The PDK used here is IHP SG13G2 with a modified .lib file: the timing, capacitance and power values were changed, while the .lef, .gds and wire RC files are unchanged. All results below are for the modified .lib, and differ from what the original PDK gives.

## config.mk

```make
export PLATFORM = ihp-sg13g2
export DESIGN_NAME = shift_register
export DESIGN_NICKNAME = d
export VERILOG_FILES = /design/src/rtl/shift_register.sv
export SDC_FILE = /design/constraint.sdc
export NUM_CORES = 1
export LEC_CHECK = 0
export BUFFER_PORTS_ARGS = -buffer_cell sg13g2_buf_4
export CORE_AREA = 18 18 81 84
export CTS_CLUSTER_DIAMETER = 40
export CTS_CLUSTER_SIZE = 8
export DETAILED_ROUTE_END_ITERATION = 10
export DIE_AREA = 0 0 99 102
export GPL_TIMING_DRIVEN = 1
export LIB_FILES = /design/modified/sg13g2_stdcell_typ_1p20V_25C.lib
export PLACE_DENSITY = 0.59
export SLEW_MARGIN = 0
export SYNTH_ARGS = -nofsm -noshare
export SYNTH_HDL_FRONTEND = slang
export SYNTH_SLANG_ARGS = --single-unit
export TNS_END_PERCENT = 100
```

## constraint.sdc

```tcl
create_clock -name clk -period 2.2 [get_ports clk]
set_input_delay 0.22 -clock clk [delete_from_list [all_inputs] [get_ports clk]]
set_output_delay 0.22 -clock clk [all_outputs]
set_load 0.05 [all_outputs]
```

## src/rtl/shift_register.sv

```systemverilog
// Universal shift register: parallel load, shift left, shift right, hold.
// Define SHIFT_REGISTER_SHIFT_OUT_EN to add the msb_out/lsb_out serial taps.
module shift_register #(
  parameter int width = 9
) (
  input  logic             clk,
  input  logic             reset,
  input  logic             load_enable,
  input  logic [width-1:0] data_in,
  input  logic             left_shift_enable,
  input  logic             left_shift_value,
  input  logic             right_shift_enable,
  input  logic             right_shift_value,
`ifdef SHIFT_REGISTER_SHIFT_OUT_EN
  output logic             msb_out,
  output logic             lsb_out,
`endif
  output logic [width-1:0] data_out
);

  localparam logic [1:0] SEL_HOLD  = 2'b00;
  localparam logic [1:0] SEL_LOAD  = 2'b01;
  localparam logic [1:0] SEL_RIGHT = 2'b10;
  localparam logic [1:0] SEL_LEFT  = 2'b11;

  logic [1:0]       sel;
  logic             stage_enable;
  logic [width-1:0] data_reg;
  logic [width-1:0] data_next;

  // The select encoding alone realises load > left > right priority.
  assign sel[1]       = ~load_enable & (left_shift_enable | right_shift_enable);
  assign sel[0]       = load_enable | left_shift_enable;
  assign stage_enable = load_enable | left_shift_enable | right_shift_enable;

  genvar gi;
  generate
    for (gi = 0; gi < width; gi++) begin : g_stage
      logic left_src;
      logic right_src;

      if (gi == 0) begin : g_lsb
        assign left_src = left_shift_value;
      end else begin : g_left
        assign left_src = data_reg[gi-1];
      end

      if (gi == width - 1) begin : g_msb
        assign right_src = right_shift_value;
      end else begin : g_right
        assign right_src = data_reg[gi+1];
      end

      always_comb begin
        data_next[gi] = data_reg[gi];
        case (sel)
          SEL_HOLD:  data_next[gi] = data_reg[gi];
          SEL_LOAD:  data_next[gi] = data_in[gi];
          SEL_RIGHT: data_next[gi] = right_src;
          SEL_LEFT:  data_next[gi] = left_src;
          default:   data_next[gi] = data_reg[gi];
        endcase
      end

      always_ff @(posedge clk) begin
        if (!reset) begin
          data_reg[gi] <= 1'b0;
        end else if (stage_enable) begin
          data_reg[gi] <= data_next[gi];
        end
      end
    end
  endgenerate

  assign data_out = data_reg;

`ifdef SHIFT_REGISTER_SHIFT_OUT_EN
  assign msb_out = data_reg[width-1];
  assign lsb_out = data_reg[0];
`endif

endmodule

```

## ihp-sg13g2_excerpts/config.mk

```make
# Excerpt of ihp-sg13g2/config.mk
# The design's config.mk overrides what is set with ?=.
export DONT_USE_CELLS += \
sg13g2_lgcp_1 \
sg13g2_sighold \
sg13g2_slgcp_1 \
sg13g2_dfrbp_2
export MIN_ROUTING_LAYER    ?= Metal2
export MAX_ROUTING_LAYER    ?= Metal5
```

## ihp-sg13g2_excerpts/tech.lef

```lef
# Excerpt of ihp-sg13g2/lef/sg13g2_tech.lef
LAYER Metal1
  TYPE ROUTING ;
  DIRECTION HORIZONTAL ;
  PITCH 0.42 ;
  WIDTH 0.16 ;
END Metal1
LAYER Metal2
  TYPE ROUTING ;
  DIRECTION VERTICAL ;
  PITCH 0.48 ;
  WIDTH 0.20 ;
END Metal2
LAYER Metal3
  TYPE ROUTING ;
  DIRECTION HORIZONTAL ;
  PITCH 0.42 ;
  WIDTH 0.20 ;
END Metal3
LAYER Metal4
  TYPE ROUTING ;
  DIRECTION VERTICAL ;
  PITCH 0.48 ;
  WIDTH 0.20 ;
END Metal4
LAYER Metal5
  TYPE ROUTING ;
  DIRECTION HORIZONTAL ;
  PITCH 0.42 ;
  WIDTH 0.20 ;
END Metal5
# Excerpt of ihp-sg13g2/lef/sg13g2_stdcell.lef
SITE CoreSite
  CLASS CORE ;
  SIZE 0.48 BY 3.78 ;
END CoreSite
```

## ihp-sg13g2_excerpts/setRC.tcl

```tcl
# Excerpt of ihp-sg13g2/setRC.tcl
# Resistance in kohm and capacitance in pF, per um of wire. Final timing uses extracted values instead.
set_layer_rc -layer Metal2 -resistance 2.53519E-03 -capacitance 1.69121E-04
set_layer_rc -layer Metal3 -resistance 1.54329E-03 -capacitance 1.82832E-04
set_layer_rc -layer Metal4 -resistance 6.31424E-04 -capacitance 1.66454E-04
set_layer_rc -layer Metal5 -resistance 6.84051E-04 -capacitance 8.57431E-05
set_wire_rc -signal -resistance 2.07259E-03 -capacitance 1.73072E-04
set_wire_rc -clock -resistance 2.48603E-03 -capacitance 1.44812E-04
```

## ihp-sg13g2_excerpts/modified/cells.lib

```liberty
/* modified .lib: these are not the original PDK's values */
/* An excerpt, not the whole library; the values are the modified ones that the flow read. It holds,
   for a selection of cell families, the type with the most instances after synthesis of the first
   run. Some cells of the worst setup path after layout of the first run are included. Some of that
   path's arcs have their delay table, with only the index points near the path's slews and loads.
   Where several tables fit an arc's edges, the slowest sets its delay; tables that set no delay on
   this path are left out. Further tables are examples, with their first few index points only.
   Everything else is left out. */
/* /design/modified/sg13g2_stdcell_typ_1p20V_25C.lib (modified) */
library (sg13g2_stdcell_typ_1p20V_25C) {
  delay_model : table_lookup;
  capacitive_load_unit (1,pf);
  leakage_power_unit : "1pW";
  time_unit : "1ns";
  voltage_unit : "1V";
  input_threshold_pct_fall : 50;
  input_threshold_pct_rise : 50;
  nom_voltage : 1.2;
  output_threshold_pct_fall : 50;
  output_threshold_pct_rise : 50;
  slew_lower_threshold_pct_fall : 20;
  slew_lower_threshold_pct_rise : 20;
  slew_upper_threshold_pct_fall : 80;
  slew_upper_threshold_pct_rise : 80;
  power_lut_template (POWER_7x7ds1) {
    variable_1 : input_transition_time;
    variable_2 : total_output_net_capacitance;
  }
  lu_table_template (TIMING_DELAY_7x7ds1) {
    variable_1 : input_net_transition;
    variable_2 : total_output_net_capacitance;
  }
  power_lut_template (passive_POWER_7x1ds1) {
    variable_1 : input_transition_time;
  }
  cell (sg13g2_a221oi_1) {
    area : 14.5152;
    cell_leakage_power : 228.891;
    pin (Y) {
      direction : "output";
      function : "!((A1*A2)+(B1*B2)+C1)";
      timing () {
        related_pin : "B1";
        timing_sense : negative_unate;
        timing_type : combinational;
        when : "(A1 * !A2 * B2 * !C1)";
        cell_rise (TIMING_DELAY_7x7ds1) {
          index_1 ("0.0186, 0.0966");
          index_2 ("0.001, 0.0234, 0.039");
          values ( \
            "0.131701, 0.4088, 0.598626", \
            "0.168505, 0.449811, 0.640461" \
          );
        }
      }
      internal_power () {
        related_pin : "C1";
        rise_power (POWER_7x7ds1) {
          index_1 ("0.0186, 0.0966");
          index_2 ("0.001, 0.0234, 0.039");
          values ( \
            "0.00368025, 0.00398881, 0.00398984", \
            "0.00353875, 0.00375281, 0.00378697" \
          );
        }
      }
    }
    pin (A1) {
      direction : "input";
      capacitance : 0.00341153;
      rise_capacitance : 0.00338244;
      fall_capacitance : 0.00344063;
    }
    pin (A2) {
      direction : "input";
      capacitance : 0.00345284;
      rise_capacitance : 0.00350837;
      fall_capacitance : 0.00339732;
    }
    pin (B1) {
      direction : "input";
      capacitance : 0.00336321;
      rise_capacitance : 0.00335364;
      fall_capacitance : 0.00337278;
    }
    pin (B2) {
      direction : "input";
      capacitance : 0.00347368;
      rise_capacitance : 0.00354804;
      fall_capacitance : 0.00339933;
    }
    pin (C1) {
      direction : "input";
      capacitance : 0.00328429;
      rise_capacitance : 0.00337338;
      fall_capacitance : 0.00319519;
    }
  }
  cell (sg13g2_buf_1) {
    area : 7.2576;
    cell_leakage_power : 114.73;
    pin (X) {
      direction : "output";
      function : "A";
      timing () {
        related_pin : "A";
        timing_sense : positive_unate;
        timing_type : combinational;
        cell_rise (TIMING_DELAY_7x7ds1) {
          index_1 ("0.0186, 0.0966");
          index_2 ("0.001, 0.0234");
          values ( \
            "0.056162, 0.130306", \
            "0.093761, 0.168628" \
          );
        }
      }
    }
    pin (A) {
      direction : "input";
      capacitance : 0.00212759;
      rise_capacitance : 0.00215517;
      fall_capacitance : 0.00210001;
    }
  }
  cell (sg13g2_dfrbpq_1) {
    area : 48.9888;
    cell_leakage_power : 724.933;
    pin (Q) {
      direction : "output";
      function : "IQ";
      timing () {
        related_pin : "CLK";
        timing_sense : non_unate;
        timing_type : rising_edge;
        cell_rise (TIMING_DELAY_7x7ds1) {
          index_1 ("0.0186, 0.0966, 0.174");
          index_2 ("0.001, 0.0234");
          values ( \
            "0.251662, 0.356705", \
            "0.312152, 0.41812", \
            "0.353479, 0.459253" \
          );
        }
      }
    }
    pin (CLK) {
      direction : "input";
      capacitance : 0.00307434;
      rise_capacitance : 0.00329598;
      fall_capacitance : 0.00281577;
      internal_power () {
        rise_power (passive_POWER_7x1ds1) {
          index_1 ("0.0186, 0.0966");
          values ( \
            "0.0115991, 0.0111935" \
          );
        }
      }
    }
    pin (D) {
      direction : "input";
      capacitance : 0.00157578;
      rise_capacitance : 0.00156458;
      fall_capacitance : 0.00158699;
    }
    pin (RESET_B) {
      direction : "input";
      capacitance : 0.00564619;
      rise_capacitance : 0.00565721;
      fall_capacitance : 0.005637;
    }
    ff (IQ,IQN) {
      clear : "RESET_B'";
      clocked_on : "CLK";
      next_state : "D";
    }
  }
  cell (sg13g2_inv_1) {
    area : 5.4432;
    cell_leakage_power : 93.8748;
    pin (Y) {
      direction : "output";
      function : "!(A)";
      timing () {
        related_pin : "A";
        timing_sense : negative_unate;
        timing_type : combinational;
        cell_rise (TIMING_DELAY_7x7ds1) {
          index_1 ("0.0186, 0.0966, 0.174");
          index_2 ("0.001, 0.0234");
          values ( \
            "0.0411294, 0.169794", \
            "0.0796668, 0.254758", \
            "0.0989186, 0.32206" \
          );
        }
      }
    }
    pin (A) {
      direction : "input";
      capacitance : 0.00338359;
      rise_capacitance : 0.00344466;
      fall_capacitance : 0.00332254;
    }
  }
  cell (sg13g2_nand2b_1) {
    area : 9.072;
    cell_leakage_power : 158.2;
    pin (Y) {
      direction : "output";
      function : "!(!A_N*B)";
      timing () {
        related_pin : "A_N";
        timing_sense : positive_unate;
        timing_type : combinational;
        cell_rise (TIMING_DELAY_7x7ds1) {
          index_1 ("0.0966, 0.174");
          index_2 ("0.001, 0.0234");
          values ( \
            "0.126453, 0.224198", \
            "0.157583, 0.256222" \
          );
        }
      }
    }
    pin (A_N) {
      direction : "input";
      capacitance : 0.00255609;
      rise_capacitance : 0.00259019;
      fall_capacitance : 0.00252198;
    }
    pin (B) {
      direction : "input";
      capacitance : 0.00344892;
      rise_capacitance : 0.00358383;
      fall_capacitance : 0.00331403;
    }
  }
  cell (sg13g2_nor3_2) {
    area : 16.3296;
    cell_leakage_power : 191.281;
    pin (Y) {
      direction : "output";
      function : "!(A+B+C)";
      timing () {
        related_pin : "A";
        timing_sense : negative_unate;
        timing_type : combinational;
        cell_rise (TIMING_DELAY_7x7ds1) {
          index_1 ("0.0186, 0.0966, 0.174");
          index_2 ("0.001, 0.0468, 0.078");
          values ( \
            "0.0788971, 0.3102, 0.465367", \
            "0.107226, 0.341114, 0.496843", \
            "0.124046, 0.365677, 0.521451" \
          );
        }
      }
    }
    pin (A) {
      direction : "input";
      capacitance : 0.00714202;
      rise_capacitance : 0.00706045;
      fall_capacitance : 0.00722358;
    }
    pin (B) {
      direction : "input";
      capacitance : 0.00713223;
      rise_capacitance : 0.00713019;
      fall_capacitance : 0.00713427;
    }
    pin (C) {
      direction : "input";
      capacitance : 0.00690909;
      rise_capacitance : 0.00712151;
      fall_capacitance : 0.00669667;
    }
  }
  cell (sg13g2_o21ai_1) {
    area : 9.072;
    cell_leakage_power : 150.702;
    pin (Y) {
      direction : "output";
      function : "!((A1+A2)*B1)";
      timing () {
        related_pin : "B1";
        timing_sense : negative_unate;
        timing_type : combinational;
        when : "(!A1 * A2)";
        cell_fall (TIMING_DELAY_7x7ds1) {
          index_1 ("0.0186, 0.0966, 0.174");
          index_2 ("0.001, 0.0234");
          values ( \
            "0.0421348, 0.173081", \
            "0.0708198, 0.227569", \
            "0.086052, 0.274148" \
          );
        }
      }
      internal_power () {
        related_pin : "B1";
        rise_power (POWER_7x7ds1) {
          index_1 ("0.0186, 0.0966");
          index_2 ("0.001, 0.0234");
          values ( \
            "0.00153626, 0.00200214", \
            "0.00139714, 0.00178803" \
          );
        }
      }
    }
    pin (A1) {
      direction : "input";
      capacitance : 0.00343898;
      rise_capacitance : 0.00353346;
      fall_capacitance : 0.0033445;
    }
    pin (A2) {
      direction : "input";
      capacitance : 0.00340741;
      rise_capacitance : 0.00359809;
      fall_capacitance : 0.00321673;
    }
    pin (B1) {
      direction : "input";
      capacitance : 0.00327382;
      rise_capacitance : 0.00336561;
      fall_capacitance : 0.00318203;
    }
  }
  cell (sg13g2_tiehi) {
    area : 7.2576;
    cell_leakage_power : 58.6468;
    pin (L_HI) {
      direction : "output";
      function : "1";
    }
  }
}
```

(results with the modified .lib)
# ---- Yosys cells after proc, flatten, opt, wreduce, memory -nomap -nowiden
# Index checks and enable logic that the tools add are counted.
dict set report totals {
  in_bits 16
  out_inout_bits 9
  regBits 9
  wordCells 29
}
dict set report op_classes {
  n_bitwise 6
  n_eq_ne 3
  reduce_logical 2
  muxes 9
}
# op count
set ops {}
lappend ops {{$pmux W1 S3} 9}
lappend ops {{$eq A2 B2 Y1 const B} 2}
lappend ops {{$or A1 B1 Y1} 3}
lappend ops {{$eq A2 B1 Y1 const B} 1}
lappend ops {{$logic_not A2 Y1} 1}
lappend ops {{$not A1 Y1} 2}
lappend ops {{$reduce_and A2 Y1} 1}
lappend ops {{$and A1 B1 Y1} 1}

# ---- Logic depth before layout (Yosys ltp)
# Gate-level depths: netlist of the first run.
dict set report logic_depth {
  word_depth 5
  ltp_mapped 4
}

# ---- Worst setup path before layout of the first run
# Ideal clock, no wire load.
dict set report synth_timing {
  path_type {input to register}
  startpoint {in left_shift_enable}
  endpoint {reg data_reg[8] (netlist: g_stage[7].right_src)}
  required_time_ps 1947
  t_arrival_ps 728
  path_buffers 0
  cell_stages 3
  setup_ps 253
  slack_ps 1219
  path_cell_list {nand2b_2 o21ai_1 a221oi_1}
}
dict set report synth_via {
  elab_chain_cells 5
}
# item line
set synth_lines {}
lappend synth_lines {{start, declared} 10} ;# input logic left_shift_enable,
lappend synth_lines {{parallel branches: the longest is 5 deep, another holds $pmux W1 S3} -}
lappend synth_lines {{end signal, assigned by index} 69} ;# data_reg[gi] <= data_next[gi];
lappend synth_lines {{end, declared} 28} ;# logic [width-1:0] data_reg;
# Parallel ways; which one is timed is not known.
# A chain may end at the register's enable or synchronous reset.

# ---- Worst setup path after layout of the first run
dict set report layout_timing {
  startpoint {reg data_reg[4] (netlist: g_stage[3].right_src)}
  endpoint {reg data_reg[5] (netlist: g_stage[4].right_src)}
}
dict set report layout_via {
  elab_chain_cells 1
}
# item line
set layout_lines {}
lappend layout_lines {{$pmux W1 S3} 56} ;# case (sel)
# No other way between the ends.

# ---- Use of the excerpt's cells after synthesis of the first run
# cell count total_area_um2
set synth_cell_usage {}
lappend synth_cell_usage {o21ai_1 18 163.3}
lappend synth_cell_usage {dfrbpq_1 9 440.9}
lappend synth_cell_usage {a221oi_1 9 130.6}
lappend synth_cell_usage {nand2b_1 9 81.6}
lappend synth_cell_usage {buf_1 9 65.3}
lappend synth_cell_usage {inv_1 9 49.0}
lappend synth_cell_usage {nor3_2 1 16.3}
lappend synth_cell_usage {tiehi 1 7.3}
lappend synth_cell_usage {{types not in the excerpt (4)} 5 78.0}
lappend synth_cell_usage {total 70 1032.4}

# ---- Cell delays on the worst setup path of the routed design of the first run
# Extracted parasitics: loads include the wires, and delays are computed at the effective capacitance, not at the whole load.
dict set report layout_path_start {
  path_type {register to register}
  launch_clock_arrival_ns 0.1818
}
# cell arc edge_in_out input_wire_delay_ns input_slew_ns output_load_pF cell_delay_ns
set layout_arcs {}
lappend layout_arcs {dfrbpq_1 {CLK -> Q} {rise -> rise} 0.0000 0.0637 0.0202 0.3771}
lappend layout_arcs {nand2b_1 {A_N -> Y} {rise -> rise} 0.0004 0.1441 0.0047 0.1616}
lappend layout_arcs {o21ai_1 {B1 -> Y} {rise -> fall} 0.0000 0.0817 0.0049 0.0918}
lappend layout_arcs {a221oi_1 {B1 -> Y} {fall -> rise} 0.0000 0.0821 0.0036 0.1938}
dict set report layout_capture {
  t_arrival_ns 1.0066
  required_time_ns 2.1349
  slack_ns 1.1283
}

(results with the modified .lib)
==> qor.yml, run 1 <==
floorplanning:
  chipHeight_um: 102
  start_util_pct: 25.7
  floorplan.rows: 17
  num_tap_cells: 0
  design.die.area_um2: 10100
  die_width_um: 99
  core_area_um2: 4010
  io_pins: 25
placement:
  io_buffers: 24
  placedInstanceArea_um2: 1360
  last_weighted_congestion_value_of_the_routability_driven_placer: 0.491
  dp.final_hpwl_um: 1820
clocking:
  cts_made_buffers: 3
  post_cts_resized: 0
  cts.clk_slew.worst_paths_ps: 70
  post-cts-setup-buffers: 0
  clock_tree_from_tritoncts: "done"
  insertion_delay_of_the_later_clocked_pin_in_the_worst_skew_pair_ps: 190
  max-clock-path-buffers: 2
  cts_root_buffer_type: "buf_2"
  cts_h_tree_lvls: 1
  ctsHoldBuffers: 0
  cts_sinks: 9
route:
  first_pass_iters: 4
  wire_per_inst_um: 21.7
  first_drt_iteration_drcs: 55
  antenna_violating_nets_post_route: 0
  via_count: 527
  detail_route.vias_per_cell: 5.27
  remaining_drc_errors: 0
  finalWirelength_um: 2170
synth:
  mappedNetlistArea_um2: 1030
  post_synth_and_or_nand_nor_area_fraction_pct: 10.9
  yosysSeqAreaShare_pct: 42.7
  yosysWarnings: 1
  synth_compound_gate_area_share_pct: 28.5
  netlist.area_leader.share_pct: 42.7
  post_synth_main_area_contributors: "dfrbpq_1, o21ai_1, a221oi_1, nand2b_1, buf_1"
  post-synth-top-area-cell: "dfrbpq_1"
  synth_ff_type: "dfrbpq_1"
  synthDistinctLibCells: 12
  synthXorXnorAreaFrac_pct: 0
  yosys-mux-area-fraction_pct: 0
  synth_area_per_cell_um2: 14.7
  synth_most_common_cell: "o21ai_1"
  main_combinational_cell_family_by_area_after_synthesis: "compound AO/OA/AOI/OAI gates"
  ys_seq_elements: 9
  synthCells: 70
timing:
  drv_fanout: 0
  report.final.hold_viol_count: 0
  finalCriticalPeriod_ps: 1070
  setup_violations: 0
  share_of_the_clock_period_used_by_the_worst_path_after_layout_pct: 48.7
  timing_max_transition_violations_final: 0
  maxClockFrequency_ghz: 0.933
  rsz0062_at_grt: "no"
  finClkSkew_ps: 5.31
  slew_headroom_pct: 91.5
  setup_tns_final_ps: 0
  worstMarginPinSlew_ps: 212
critical_path:
  critical_path_peak_fanout: 4
  worst-endpoint-required_ps: 2130
  cp.arrival_ps: 1010
  endpoint_kind: "flop"
  worst_setup_path_start_kind: "flop"
  critical_path_class: "reg2reg"
global_routing:
  grt_overflow_total: 0
  grt_first_pass_wirelength_um: 3660
  vias_in_the_first_global_route: 573
  track_usage_pct: 3.43
  antenna_found_initial: 0
  grt_max_degree: 9
power_and_ir_drop:
  comb_power_share_pct: 23.3
  leakagePower_nw: 178
  vdd.ir_drop.worst_uv: 2670
  pwr_density_cell_nw_per_um2: 316
  share_of_power_burned_in_the_clock_network_pct: 19.0
  internal_power_w: 0.000345
  power_switching_share_pct: 21.6
  total_power_w: 0.000440
  power_switching_w: 0.0000950
  power.sequential.fraction_pct: 57.7
cells_and_area:
  layout.core_utilization_pct: 34.8
  layout.filler_cells: 260
  n_antenna_cell: 0
  finish.net_count: 117
  area.growth.synth_to_final_pct: 35.0
  area_of_all_placed_cells_without_fillers_um2: 1390
  post_route_cells_drive_above_1_share_pct: 30.0
hold_path:
  path_type_of_the_worst_min_delay_path: "in2reg"
run_status:
  result_of_the_run: "finished, final reports clean"
flow_run:
  drv_cap: 0
-- per-layer routing --
layer | global-route usage, % | routed length [µm] | part of all wire, %
Metal3 | 5.28 | 932 | 43
Metal2 | 8.79 | 1180 | 55
Metal5 | 0 | 0 | 0
Metal4 | 0 | 49 | 2.3
-- worst max-delay path: stages (launching register included) --
cell and delay (ps):
dfrbpq_1 380, nand2b_1 160, o21ai_1 90, a221oi_1 190
-- final timing paths --
path / from / to / slack [ps] / cells past startpoint
setup / recovery: g_stage[3].right_src / g_stage[4].right_src / 1130 / 3
hold / removal: reset / g_stage[7].right_src / 260 / 3
setup reg to reg: g_stage[3].right_src / g_stage[4].right_src / 1130 / 3
hold reg to reg: g_stage[1].left_src / g_stage[1].left_src / 590 / 2
-- registers in the layout, indices dropped and copies added, names as in the netlist --
register	cells
g_stage.right_src	8
g_stage.left_src	1
-- layout make-up --
cell class	count	area [µm²]	share of cell area (%)
clock buffers	3	27.2	1.95
flip-flops and latches	9	441	31.6
inverters	10	56.2	4.04
multi-input cells	38	406	29.2
clock inverters	1	5.44	0.391
tie cells	9	65.3	4.69
repair buffers	30	392	28.1
-- kinds of logic (layout without fill, tap and decap cells) --
| logic type | count (synthesis) | after routing |
|---|---|---|
| and+or+nand+nor | 11 | 11 |
| other | 1 | 9 |
| buffers and inverters | 22 | 44 |
| AOI/OAI and AO/OA | 27 | 27 |
| DFF | 9 | 9 |
-- layout by cell type (no fill, tap or decap) --
master	synthesis	final
buf_4	0	24
inv_2	1	1
nor3_2	1	1
nand2b_1	9	9
buf_1	9	6
nand2b_2	1	1
tiehi	1	9
inv_1	9	10
dfrbpq_1	9	9
buf_2	1	3
a221oi_1	9	9
o21ai_1	18	18
-- power by group through the flow --
stage	registers [W]	logic, W	clock network (W)
floorplan	0.000255	0.0000643	0
global placement	0.000258	0.000102	0
detailed placement	0.000258	0.000103	0
CTS	0.000254	0.000103	0.0000848
global route	0.000255	0.000111	0.0000919
finish	0.000254	0.000102	0.0000838
-- stage by stage --
step | worst slack, ps | std cells | hold WS [ps]
after floorplan | 1220 | 78 | 432
after global placement | 970 | 96 | 472
after detailed placement | 952 | 96 | 480
after CTS | 1100 | 100 | 268
after global routing | 984 | 100 | 258
final | 1130 | 100 | 262
(Power assumes the default switching activity.)
==> inputs of run 2 (changes only) <==
ABC_AREA = 1   (was unset)
CORE_AREA = unset   (was 18 18 81 84)
CORE_UTILIZATION = 30   (was unset)
DIE_AREA = unset   (was 0 0 99 102)
PLACE_DENSITY = 0.62   (was 0.59)
clock period = 1.1 ns   (was 2.2 ns; I/O delays follow)
(results with the modified .lib)
==> run 2 against run 1 <==
  * First-iteration DRC count is 18% lower
  * Utilization is 8.3 points higher
  * Hold slack worse by 43 ps
  * Highest routed layer unchanged
  * Cell count is 42% higher
  * Maximum frequency is 14% higher
  * Non-clock buffer count is 3 higher
  * Critical path depth is 2 higher
  * Setup slack worse by 970 ps
  * Flip-flop and latch count stayed put
  * Sequential power is 99% higher
  * Clock power is 100% higher
  * Die area is 0.75% lower
==> qor.yml, run 2 <==
cells_and_area:
  n_antenna_cell: 0  # unchanged
  area_of_all_placed_cells_without_fillers_um2: 1690  # +21%
  layoutNonFillerInstCount: 142  # +42%
  post_route_cells_drive_above_1_share_pct: 22.5  # -7.5 points
  area.growth.synth_to_final_pct: 32.5
  layout.area.seq_um2: 441  # unchanged
  finish.net_count: 159  # +36%
  layout.filler_cells: 272  # +4.6%
  final_cell_mix: "nor2b_1, nor2_1, buf_4"
  layout.cells.most_common: "nor2b_1"
  multi_input_comb_area_um2: 700  # +72%
  flip_flop_count_of_the_largest_register_after_layout: 8  # unchanged
hold_path:
  path_type_of_the_worst_min_delay_path: "in2reg"
  min_path_cells: 4  # +1
  holdCritStartpoint: "reset"
global_routing:
  grt_use_metal3_pct: 5.92  # +0.64 points
  grt_util_metal4_pct: 0  # unchanged
  vias_in_the_first_global_route: 678  # +18%
  antenna_found_initial: 0  # unchanged
  grt_busiest_layer: "Metal2"
  grt_first_pass_wirelength_um: 3840  # +4.7%
  grt_overflow_total: 0  # unchanged
  grt_max_degree: 9  # unchanged
  groute.layer.metal2.usage_pct: 8.86  # +0.068 points
  track_usage_pct: 3.61  # +0.17 points
route:
  first_drt_iteration_drcs: 45  # -18%
  antenna_violating_nets_post_route: 0  # unchanged
  via_count: 637  # +21%
  remaining_drc_errors: 0  # unchanged
  wire_per_inst_um: 16.7  # -23%
  first_pass_iters: 3  # -1
  finalWirelength_um: 2380  # +9.8%
  detail_route.vias_per_cell: 4.49  # -15%
timing:
  slew_headroom_pct: 93.9  # +2.3 points
  setup_tns_final_ps: 0  # unchanged
  drv_fanout: 0  # unchanged
  report.final.hold_viol_count: 0  # unchanged
  finClkSkew_ps: 3.11  # -2.21 ps
  maxClockFrequency_ghz: 1.07  # +14%
  setup_violations: 0  # unchanged
  finalCriticalPeriod_ps: 937  # -135 ps
  timing_max_transition_violations_final: 0  # unchanged
  worstMarginPinSlew_ps: 154  # -58.1 ps
  share_of_the_clock_period_used_by_the_worst_path_after_layout_pct: 85.2  # +36 points
  hold-worst-slack_ps: 219  # -43.3 ps
  rsz0062_at_grt: "no"
floorplanning:
  chipHeight_um: 100  # -1.9%
  start_util_pct: 32.5  # +6.7 points
  io_pins: 25  # unchanged
  num_tap_cells: 0  # unchanged
  floorplan.rows: 16  # -1
  core_area_um2: 3920  # -2.3%
  design.die.area_um2: 10000  # -0.75%
  die_width_um: 100  # +1.1%
clocking:
  post-cts-setup-buffers: 0  # unchanged
  insertion_delay_of_the_later_clocked_pin_in_the_worst_skew_pair_ps: 180  # about the same
  cts_sinks: 9  # unchanged
  cts.clk_slew.worst_paths_ps: 70  # about the same
  post_cts_resized: 0  # unchanged
  ctsHoldBuffers: 0  # unchanged
  cts_h_tree_lvls: 1  # unchanged
  max-clock-path-buffers: 2  # unchanged
  clock_tree_from_tritoncts: "done"
  cts_made_buffers: 3  # unchanged
  cts_root_buffer_type: "buf_2"
critical_path:
  worst_r2r_startpoint: "g_stage[3].right_src"
  endpoint_kind: "flop"
  worst_setup_path_start_kind: "flop"
  cp.arrival_ps: 930  # -80 ps
  critical_path_class: "reg2reg"
  critical_path_peak_fanout: 4  # unchanged
  worst-endpoint-required_ps: 1100  # -1030 ps
  worst_r2r_path_depth: 5  # +2
  critical_path.startpoint: "g_stage[3].right_src"
synth:
  ys_seq_elements: 9  # unchanged
  synth_most_common_cell: "nor2b_1"
  synthDistinctLibCells: 13  # +1
  yosysSeqAreaShare_pct: 34.7  # -8.0 points
  post-synth-top-area-cell: "dfrbpq_1"
  synth_ff_type: "dfrbpq_1"
  synth_area_per_cell_um2: 11.7  # -21%
  post_synth_main_area_contributors: "dfrbpq_1, nor2b_1, nor2_1, buf_1, nand2_1"
  mappedNetlistArea_um2: 1270  # +23%
  netlist.area_leader.share_pct: 34.7  # -8.0 points
  synth_top_cells_by_count: "nor2b_1, nor2_1, buf_1, dfrbpq_1, nand2_1"
  synthCells: 109  # +56%
  yosysWarnings: 1  # unchanged
placement:
  post-place-cells: 138  # +44%
  placedInstanceArea_um2: 1650  # +21%
  dp.final_hpwl_um: 2060  # +14%
  last_weighted_congestion_value_of_the_routability_driven_placer: 0.480  # -2.2%
  io_buffers: 24  # unchanged
power_and_ir_drop:
  vdd.ir_drop.worst_uv: 7390  # +180%
  pwr_density_cell_nw_per_um2: 553  # +75%
  leakagePower_nw: 149  # -16%
flow_run:
  drv_cap: 0  # unchanged
run_status:
  result_of_the_run: "finished, final reports clean"
run 2: cell types whose count changed in the layout (fill, tap and decap cells not counted), sizes merged:
| cell | before | now |
|---|---|---|
| a221oi | 9 | 0 |
| nand2 | 0 | 10 |
| nor3 | 1 | 0 |
| inv | 11 | 4 |
| nor2 | 0 | 28 |
| buf | 33 | 36 |
| nand2b | 10 | 0 |
| nor2b | 0 | 45 |
| o21ai | 18 | 1 |
run 2: cell type report:
class / count / share of cell area (%)
timing repair buffer: 33 / 24.7
sequential: 9 / 26.2
clock buffer: 3 / 1.61
inverter: 3 / 1.83
clock inverter: 1 / 0.323
tie: 9 / 3.88
multi-input combinational: 84 / 41.6
run 2: critical path, stage by stage, from the launching register on:
cell      delay (ps)
dfrbpq_1         390
nor2_1            90
nor2b_1           80
nor2b_1           50
nor2b_1           80
nor2b_1           60
run 2: per-layer routing:
layer	share of wire, %	wire [µm]
Metal3	47	1110
Metal5	0	0
Metal2	53	1260
Metal4	0.042	1
run 2: logic make-up (layout without fill, tap and decap cells):
group	count (synthesis)	in the layout	synth area share [%]
AND/OR/NAND/NOR	83	83	54.4
AO/OA/AOI/OAI	1	1	0.713
other	1	9	0.571
buffers and inverters	15	40	9.70
flip-flops	9	9	34.7
run 2: where the power goes:
part / switching, W / internal (W)
Clock: 0.0000793 / 0.0000893
Sequential: 0.0000155 / 0.000489
Combinational: 0.000102 / 0.000157
Total: 0.000197 / 0.000735
run 2: final timing paths:
check                         endpoint  slack (ps)
hold / removal    g_stage[1].right_src         220
hold reg to reg   g_stage[7].right_src         600
setup reg to reg  g_stage[2].right_src         160
setup / recovery  g_stage[2].right_src         160
run 2: through the flow:
stage	total power, W	setup WS, ps	util (%)
floorplan	0.000679	184	-
global placement	0.000775	98.7	42.2
detailed placement	0.000774	94.0	42.2
CTS	0.000940	138	43.0
global route	0.000971	48.4	43.0
finish	0.000932	163	43.0
